### src/rtl/primogen_ctrl_pkg.sv
// Shared definitions for the primogen sequencer: state encoding and default widths.
package primogen_ctrl_pkg;

    localparam int DEFAULT_WIDTH = 16;

    typedef enum logic [2:0] {
        RESET_PG = 3'd0,
        IDLE     = 3'd1,
        ISSUE    = 3'd2,
        GUARD    = 3'd3,
        WAIT     = 3'd4
    } state_t;

endpackage

### src/rtl/primogen_ctrl_tick_gen.sv
// Free-running divider producing a one-cycle tick every DIV clocks.
module tick_gen #(
    parameter int DIV = 12000000
) (
    input  logic clk,
    input  logic rst,
    output logic tick
);

    localparam int CW = (DIV > 1) ? $clog2(DIV) : 1;
    localparam logic [CW-1:0] LAST = CW'(DIV - 1);

    logic [CW-1:0] cnt;

    always_ff @(posedge clk) begin
        if (rst) begin
            cnt <= '0;
        end else if (cnt == LAST) begin
            cnt <= '0;
        end else begin
            cnt <= cnt + 1'b1;
        end
    end

    assign tick = (cnt == LAST);

endmodule

### src/rtl/primogen_ctrl.sv
// Sequencer for one primogen generator: paces requests, guards the go handshake,
// publishes primes with a running index and re-resets the generator on error/timeout.
module primogen_ctrl
    import primogen_ctrl_pkg::*;
#(
    parameter int WIDTH      = DEFAULT_WIDTH,
    parameter int DIV        = 12000000,
    parameter int RST_CYCLES = 15,
    parameter int TIMEOUT    = 65535
) (
    input  logic             clk,
    input  logic             rst,
    input  logic             run,
    input  logic             step,
    output logic             pg_go,
    output logic             pg_rst,
    input  logic             pg_ready,
    input  logic             pg_error,
    input  logic [WIDTH-1:0] pg_res,
    output logic [WIDTH-1:0] prime,
    output logic             prime_valid,
    output logic [WIDTH-1:0] index,
    output logic             wrap,
    output logic             busy
);

    localparam int RCW = $clog2(RST_CYCLES + 1);
    localparam int TCW = $clog2(TIMEOUT + 1);
    localparam logic [RCW-1:0] RST_LAST  = RCW'(RST_CYCLES - 1);
    localparam logic [TCW-1:0] WAIT_LAST = TCW'(TIMEOUT - 1);

    state_t         state;
    logic           pending;
    logic           tick;
    logic [RCW-1:0] rst_cnt;
    logic [TCW-1:0] wait_cnt;

    tick_gen #(.DIV(DIV)) u_tick (
        .clk  (clk),
        .rst  (rst),
        .tick (tick)
    );

    // A step arriving in IDLE triggers immediately; otherwise it waits in the one-deep pending flag.
    always_ff @(posedge clk) begin
        if (rst) begin
            state       <= RESET_PG;
            pg_rst      <= 1'b1;
            pg_go       <= 1'b0;
            prime       <= '0;
            prime_valid <= 1'b0;
            index       <= '0;
            wrap        <= 1'b0;
            busy        <= 1'b1;
            pending     <= 1'b0;
            rst_cnt     <= '0;
            wait_cnt    <= '0;
        end else begin
            pg_go       <= 1'b0;
            prime_valid <= 1'b0;
            wrap        <= 1'b0;
            pending     <= pending | step;

            case (state)
                RESET_PG: begin
                    if (rst_cnt == RST_LAST) begin
                        state  <= IDLE;
                        pg_rst <= 1'b0;
                        busy   <= 1'b0;
                    end else begin
                        rst_cnt <= rst_cnt + 1'b1;
                    end
                end

                IDLE: begin
                    if ((pending | step | (run & tick)) && pg_ready) begin
                        state <= ISSUE;
                        pg_go <= 1'b1;
                        busy  <= 1'b1;
                    end
                end

                ISSUE: begin
                    pending <= step;
                    state   <= GUARD;
                end

                // The generator is still registering go here, so its status is stale.
                GUARD: begin
                    wait_cnt <= '0;
                    state    <= WAIT;
                end

                WAIT: begin
                    if (pg_error || (!pg_ready && wait_cnt == WAIT_LAST)) begin
                        wrap    <= 1'b1;
                        index   <= '0;
                        pg_rst  <= 1'b1;
                        rst_cnt <= '0;
                        state   <= RESET_PG;
                    end else if (pg_ready) begin
                        prime       <= pg_res;
                        prime_valid <= 1'b1;
                        index       <= index + 1'b1;
                        busy        <= 1'b0;
                        state       <= IDLE;
                    end else begin
                        wait_cnt <= wait_cnt + 1'b1;
                    end
                end

                default: begin
                    pg_rst  <= 1'b1;
                    busy    <= 1'b1;
                    rst_cnt <= '0;
                    state   <= RESET_PG;
                end
            endcase
        end
    end

endmodule

### config.mk
export PLATFORM = asap7
export DESIGN_NAME = primogen_ctrl
export DESIGN_NICKNAME = d
export VERILOG_FILES = /design/src/rtl/primogen_ctrl_pkg.sv /design/src/rtl/primogen_ctrl_tick_gen.sv /design/src/rtl/primogen_ctrl.sv
export SDC_FILE = /design/constraint.sdc
export NUM_CORES = 1
export LEC_CHECK = 0
export ABC_AREA = 1
export BUFFER_PORTS_ARGS = -buffer_cell BUFx2_ASAP7_75t_R
export CAP_MARGIN = 20
export CORE_MARGIN = 2.5
export CORE_UTILIZATION = 50
export CORNER = BC
export DETAILED_ROUTE_END_ITERATION = 10
export GPL_TIMING_DRIVEN = 0
export PLACE_DENSITY = 0.86
export SYNTH_ARGS = -nofsm -noshare
export SYNTH_HDL_FRONTEND = slang
export SYNTH_SLANG_ARGS = --single-unit
### constraint.sdc
# times in ps, capacitances in fF
create_clock -name clk -period 220 [get_ports clk]
set_input_delay 22 -clock clk [delete_from_list [all_inputs] [get_ports clk]]
set_output_delay 22 -clock clk [all_outputs]
set_load 0.5 [all_outputs]
[Word level (Yosys, flattened, before mapping)]
Cells that the tools add are included.
Operators by class
  add/subtract/negate cells: 4
  multiply operators: 0
  div/mod/pow operators: 0
  magnitude comparators: 0
  equality and inequality tests: 15
  shifts and indexed selects: 0
  mux-type cells: 24
  bitwise logic cells: 8
  reduce and logical (&&, ||, !) cells: 20
Operators by type and width (number)
  16-bit two-way mux: 4
  16-bit by 1-bit adder with 16-bit output (second input constant): 2
  16-bit case mux with 2 select lines: 1
  24-bit by 1-bit adder with 24-bit output (second input constant): 1
  24-bit equality test (second input constant): 1
  16-bit equality test (second input constant): 1
  3-bit case mux with 5 select lines: 1
  3-bit AND reduction: 5
  2-bit != test (second input constant): 7
  3-bit two-way mux: 4
  4-bit case mux with 3 select lines: 1
  1-bit two-way mux: 9
  4-bit two-way mux: 2
  2-bit OR reduction: 4
  3-bit by 2-bit equality test with 1-bit output (second input constant): 2
  3-bit OR reduction: 2
  1-bit inverter: 5
  5-bit AND reduction: 1
  4-bit by 1-bit adder with 4-bit output (second input constant): 1
  4-bit equality test (second input constant): 1
  1-bit case mux with 4 select lines: 1
  2-bit nonzero test: 2
  3-bit by 1-bit equality test with 1-bit output (second input constant): 1
  3-bit equality test (second input constant): 1
  9 further kinds: 11
Word-level totals
  register bits: 85
  latch bits: 0
  bits in writable memories: 0
  bits in read-only memories: 0
  input bits: 22
  output and inout bits: 37
  logic and storage cells: 83
  memories: 0

[Logic depth before layout (Yosys ltp)]
Gate-level depths: netlist of the first run.
  depth in word-level cells: 6
  gate-level depth with buffers: 11

[Hierarchy]
From an unflattened synthesis of the first run, not the netlist that was laid out.
Second synthesis, totals
  cell total of the unflattened synthesis: 646
  area, all modules: 77.449 um2
By module, submodules not included
  primogen_ctrl: times used 1, cells an instance 466, area an instance 54.165 um2, seq. area each 17.788 um2
  tick_gen: times used 1, cells an instance 180, area an instance 23.284 um2, seq. area each 6.998 um2

[Worst setup path before layout of the first run]
No wires, ideal clock.
  path kind: reg2reg
  start point: register wait_cnt[8]
  end point: register index[8]
  arrival: 209.5 ps
  required time: 205.0 ps
  path slack: -4.5 ps
  stages on the path, launching flop included: 9
  buffers on the path: 0
  clock period less this slack: 224.5 ps
  cell sequence: DFFHQNx1 > NOR2x2 > NAND2x2 > NOR3x1 > AOI21x1 > AOI21x1 > INVx2 > AO21x1 > AND2x2
On the way
  word-level cells in the longest chain between the ends: 5
  elaborated cells between the ends (all ways): 6
  classes of those cells: eq/ne (1); mux (1); reduce/logical (4)
Ends and longest elaborated chain
  start: declaration: line primogen_ctrl.sv:36  | logic [TCW-1:0] wait_cnt;
  start signal: assignment: line primogen_ctrl.sv:108  | wait_cnt <= wait_cnt + 1'b1;
  16-bit equality test *: line primogen_ctrl.sv:95  | if (pg_error || (!pg_ready && wait_cnt == WAIT_LAST)) begin
  1-bit logical AND *: line primogen_ctrl.sv:95
  1-bit logical OR *: line primogen_ctrl.sv:95
  2-bit nonzero test (no line)
  2-bit AND reduction (no line)
  end signal: assignment: line primogen_ctrl.sv:104  | index <= index + 1'b1;
  end: declaration: line primogen_ctrl.sv:22  | output logic [WIDTH-1:0] index,
Every way passes the cells marked *; elsewhere a longest branch is shown, timed or not.
A chain may end at the register's enable or synchronous reset.

[Worst setup path after layout of the first run]
  start point: register wait_cnt[9]
  end point: register index[2]
Same word-level chain as after synthesis.

==> out/metrics.yaml, run 1 <==
status: "complete, no violations"
hold_viol_final: 0
finalWirelength_mm: 1.26
syn_inst: 552
min_path_type: "in2reg"
slew_headroom: 0.838
die_height_um: 16.6
clock.fmax_ghz: 4.70
areaGrowthSynthToFinish_pct: 16.8
via_per_inst: 6.30
end_kind: "flip-flop"
rows: 42
multi_input_area_sq_um: 37.2
place_ws_ps: -29.2
final_cell_area_sq_um: 78.6
worst_pin_slew_ps: 51.9
clock_latency_ps: 48
drc: 0
layout_setup_ws_ps: 7.26
fillers: 591
powerDensity_nw_per_um2: 12900
synth_compound_area_frac: 0.193
grt_overflow: 0
fp.coreArea_sq_um: 131
drive_gt1_frac: 0.338
fin_crit_sh: 0.967
nets: 674
path_clk_slew_ps: 19
cp-start-kind: "flip-flop"
dr.pass1.iters: 3
async_flop_share: 0
synth_flop_cell: "DFFHQNx1"
synth_comb_area_leader: "simple AND/OR/NAND/NOR gates"
grt_first_pass_wirelength_mm: 2.07
p_leak_nw: 49.4
clock-root-buffer: "BUFx4"
cts_buffers: 9
gp_congestion: 0.532
synth-xor-area-share: 0.0190
maxCapViolations: 0
grt_max_degree: 14
ys_seq_area_frac: 0.368
yosysWarnings: 1
syn-num-nets: 574
cts.sinks: 85
ios: 59
skew_ps: 3.02
clockBufferDepth: 2
crit_path_max_fanout: 10
worst-setup-path-type: "reg2reg"
regArea_sq_um: 24.8
initial_core_util: 0.514
hold_ws_ps: 6.61
yosysUniqueCellTypes: 31
yosys.area_share.simple: 0.335
die_x_um: 16.6
drtIter0Drc: 67
fin_crit_ps: 213
cts_tree: "built"
yosysTopAreaCellShare: 0.368
cp.arrival_ps: 258
synth_top_cell_by_area: "DFFHQNx1"
avgSynthCellArea_sq_um: 0.122
numPortBuffers: 57
dieArea_sq_um: 276
synthAdderAreaFrac: 0
antenna_cells: 0
wl_per_cell_um: 1.70
grt_pass1_vias: 4416
synth_area_leaders: "DFFHQNx1, NAND2x1, AOI21x1"
ant_nets: 0
synth_seq_cells: 85
critPathRequiredTime_ps: 265
placed_cell_area_sq_um: 74.0
dp_hpwl_um: 984
gr-usage-all-layers: 0.0561
rsz0062_at_grt: "false"
htreeDepth: 3
slew_viol_final: 0
vias: 4661
ir_drop_v: 0.00427
finalSetupViolations: 0
netlist_area_sq_um: 67.4
critical path, cell delays in order (launching register included):
cell	delay [ps]
DFFHQNx1	50
NOR2x2	18
NAND2x2	12
NOR3x1	13
AOI21x1	14
BUFx3	18
AOI21x1	9
BUFx6f	17
BUFx12f	18
NAND2x2	10
AOI21x1	9
AND2x4	15
repair_timing:
item	CTS	global route
resized for setup	4	7
hold buffers	18	0
pin swaps	2	5
endpoints found under the hold margin	18	0
setup buffers	8	6
endpoints found under the setup margin	45	24
through the flow:
step | setup TNS [ps] | utilization | total power [mW] | instances
3_5_place_dp | -590 | 0.564 | 0.672 | 693
3_3_place_gp | -415 | 0.564 | 0.671 | 693
2_1_floorplan | -5.02 | - | 0.657 | 552
4_1_cts | 0 | 0.594 | 1.02 | 734
5_1_grt | 0 | 0.600 | 1.04 | 740
6_report | 0 | 0.600 | 1.02 | 740
report_power, final:
group	total [mW]	leakage (nW)	switching (mW)	internal, mW
clock	0.355	1.23	0.198	0.157
sequential	0.588	14.0	0.00453	0.584
combinational	0.0733	34.1	0.0368	0.0364
cells in the mapped netlist (all sizes together) (5+ instances only):
master / n
NOR3: 7
NAND3: 18
AND3: 26
BUF: 12
OA21: 38
DFFHQN: 85
AOI21: 46
AND2: 26
NOR2: 54
XOR2: 6
OR4: 5
NAND2: 83
AO21: 21
INV: 100
OAI21: 10
logic make-up after synthesis:
logic type / Yosys count
AOI/OAI and AO/OA: 120
xor gates and xnor gates: 8
buffers and inverters: 112
DFF: 85
and+or+nand+nor: 227
path summary, 6_finish.rpt:
check,start,endpoint,slack (ps),cells past startpoint
worst max register to register,wait_cnt[9],index[2],7,11
worst max-delay path,wait_cnt[9],index[2],7,11
worst min register to register,u_tick.cnt[21],u_tick.cnt[21],40,1
worst min-delay path,pg_ready,pg_go,7,4
placed cells by master, fill, tap and decap left out, drive strengths merged:
cell type / synthesis / routed
AO21: 21 / 21
AND2: 26 / 26
AND4: 3 / 3
AOI211: 3 / 3
INV: 100 / 103
OR2: 3 / 3
DFFHQN: 85 / 85
NOR2: 54 / 54
NAND2: 83 / 83
XNOR2: 2 / 2
OR3: 2 / 2
OAI21: 10 / 10
OR4: 5 / 5
OA211: 2 / 2
OA21: 38 / 38
AND3: 26 / 26
BUF: 12 / 113
XOR2: 6 / 6
NOR3: 7 / 7
NAND3: 18 / 18
AOI21: 46 / 46
flip-flops by register name, summed over array words and instances, names as in the netlist, 3 cells and up:
name and flops:
state 3, index 16, u_tick.cnt 24, wait_cnt 16
rst_cnt 4, prime 16
layout make-up:
type                       instances  share of cell area
tap                               84              0.0311
clock inverter                     3             0.00278
inverter                         100              0.0580
sequential                        85               0.316
timing repair buffer              89              0.0866
clock buffer                      12              0.0176
multi-input combinational        355               0.473
buffer                            12              0.0150
layer usage:
metal  vias to the layer above  wire length [um]  GRT usage
M1                        1940                 -          -
M2                        2497               545      0.130
M4                          27                88     0.0204
M7                           -                 0          0
M6                           0                 0          0
M5                           0                21     0.0108
M3                         197               601      0.110
Power figures use the tool's default switching activity.
==> inputs of run 2 (changes only) <==
- CORE_ASPECT_RATIO: not set -> 0.75
==> run 2 against run 1 <==
- sequential share of layout area is 0.088 points lower
- global-route usage hardly changed
- clock power is 29% higher
- critical endpoint is now index[11]
- largest power group unchanged
==> out/metrics.yaml, run 2 (synthesized netlist as in run 1, its figures left out) <==
dieArea_sq_um: 277  # +0.45%
end_kind: "flip-flop"
cp-start-kind: "flip-flop"
grt_first_pass_wirelength_mm: 2.09  # +0.63%
areaGrowthSynthToFinish_pct: 17.0
cp.arrival_ps: 258  # about the same
critical-path-top-delay-family: "buffers and inverters"
placed_cell_area_sq_um: 73.6  # -0.47%
crit_path_max_fanout: 8  # -2
crit_path_frequent_cell: "AO21x1"
grt_max_degree: 16  # +2
die_x_um: 18.4  # +11%
drc: 0  # unchanged
r2r_slack_ps: 4  # -3 ps
slew_viol_final: 0  # unchanged
ant_nets: 0  # unchanged
gp_congestion: 0.543  # +1.9%
rsz0062_at_grt: "true"
grt_overflow: 0  # unchanged
drive_gt1_frac: 0.336  # -0.00202
grt_pass1_vias: 4482  # +1.5%
dp_hpwl_um: 985  # about the same
maxCapViolations: 0  # unchanged
path_clk_slew_ps: 21  # +2 ps
rows: 36  # -14%
ios: 59  # unchanged
antenna_cells: 0  # unchanged
min_from: "pg_ready"
wl_per_cell_um: 1.77  # +4.2%
fin_cells: 726  # -1.9%
final_common_cell: "INVx1"
dr.pass1.iters: 4  # +1
cp_slowest_cell: "DFFHQNx1"
ir_drop_v: 0.00621  # +45%
via_per_inst: 6.40  # +1.7%
clock_latency_ps: 50  # about the same
powerDensity_nw_per_um2: 14200  # +9.5%
rr_startpoint: "wait_cnt[9]"
hold_path_end: "pg_go"
r2r.worst_path.cells: 10  # -1
skew_ps: 3.47  # +0.453 ps
fin_crit_sh: 0.980  # +0.0126
clock.fmax_ghz: 4.64  # -1.3%
die_height_um: 15.1  # -9.4%
clock-root-buffer: "BUFx4"
fillers: 607  # +2.7%
largest_reg_flops: 24  # unchanged
hold_viol_final: 0  # unchanged
dp_cells: 681  # -1.7%
clockBufferDepth: 2  # unchanged
worst-setup-path-type: "reg2reg"
crit_chain: "NOR2x2, NAND2x2, NOR3x1, AOI21x1, BUFx3, INVx3, AO21x1, BUFx4f, AO21x1, NOR2x1"
fin_crit_ps: 216  # +2.78 ps
critical_path_buf_inv_count: 3  # unchanged
finalSetupViolations: 0  # unchanged
cts.sinks: 85  # unchanged
hold_ws_ps: 4.94  # -1.67 ps
htreeDepth: 3  # unchanged
max_stage_delay_ps: 51  # about the same
critPathRequiredTime_ps: 262  # -3 ps
fp.coreArea_sq_um: 130  # -1.1%
cts_buffers: 9  # unchanged
numPortBuffers: 57  # unchanged
finalWirelength_mm: 1.28  # +2.2%
reg2reg_to: "index[11]"
initial_core_util: 0.520  # +0.00555
cts_tree: "built"
nets: 672  # -0.30%
min_path_type: "in2reg"
slew_headroom: 0.844  # +0.00608
finalPower_mw: 1.12  # +9.8%
gr-usage-all-layers: 0.0564  # +0.000234
p_leak_nw: 49.9  # +1.1%
regMostFlops: "u_tick.cnt"
status: "complete, no violations"
drtIter0Drc: 72  # +7.5%
hold_path_depth: 4  # unchanged
final_cell_area_sq_um: 78.8  # +0.22%
worst_pin_slew_ps: 50.0  # -1.95 ps
layout.cells.most_common_list: "INVx1, BUFx2, DFFHQNx1"
vias: 4649  # -0.26%
## run 2: worst max path at each step
stage / start / endpoint / slack [ps] / cells past startpoint
after global placement: wait_cnt[8] / index[8] / -24 / 8
after CTS: wait_cnt[0] / wait_cnt[13] / 3 / 7
final: wait_cnt[9] / index[11] / 4 / 10
after detailed placement: wait_cnt[8] / index[8] / -28 / 8
after floorplan: wait_cnt[8] / index[8] / -5 / 8
after global routing: wait_cnt[9] / index[7] / -2 / 10
## run 2: repair_timing
action                                  in CTS  in global routing
hold buffers                                18                  0
resized for setup                            5                  6
endpoints found under the setup margin      44                 20
setup buffers                                8                  4
hold endpoints to repair                    18                  0
pin swaps                                    2                  1
## run 2: metrics by stage
step	util	worst slack, ps	TNS (ps)
global route	0.608	-2.49	-11.5
CTS	0.604	2.51	0
finish	0.608	4.48	0
detailed placement	0.568	-28.2	-536
global placement	0.568	-23.9	-385
floorplan	-	-4.54	-5.02
## run 2: cell type report
cell class	instances	area [sq um]	area share
plain buffers	12	1.18	0.0150
clock buffers	11	1.79	0.0228
clock inverters	4	0.612	0.00777
inverters	100	4.59	0.0583
multi-input cells	355	37.1	0.471
flip-flops and latches	85	24.8	0.315
well taps	72	2.10	0.0266
repair buffers	87	6.58	0.0834
## run 2: power by group
part | leakage [nW] | switching [mW] | internal, mW
clock network | 1.92 | 0.224 | 0.233
registers | 14.0 | 0.00444 | 0.582
logic | 34.0 | 0.0365 | 0.0355
## run 2: worst min-delay path, delay by kind of cell
family,cells,cell delay [ps]
compound gates,1,9
buf+inv,2,27
simple gates,1,8
## run 2: layer usage
layer,vias up,track usage,routed length [um]
M1,1936,-,-
M2,2430,0.126,520
M3,244,0.112,617
M4,39,0.0190,108
M5,0,0.0157,37
M6,0,0,0
M7,-,0,0
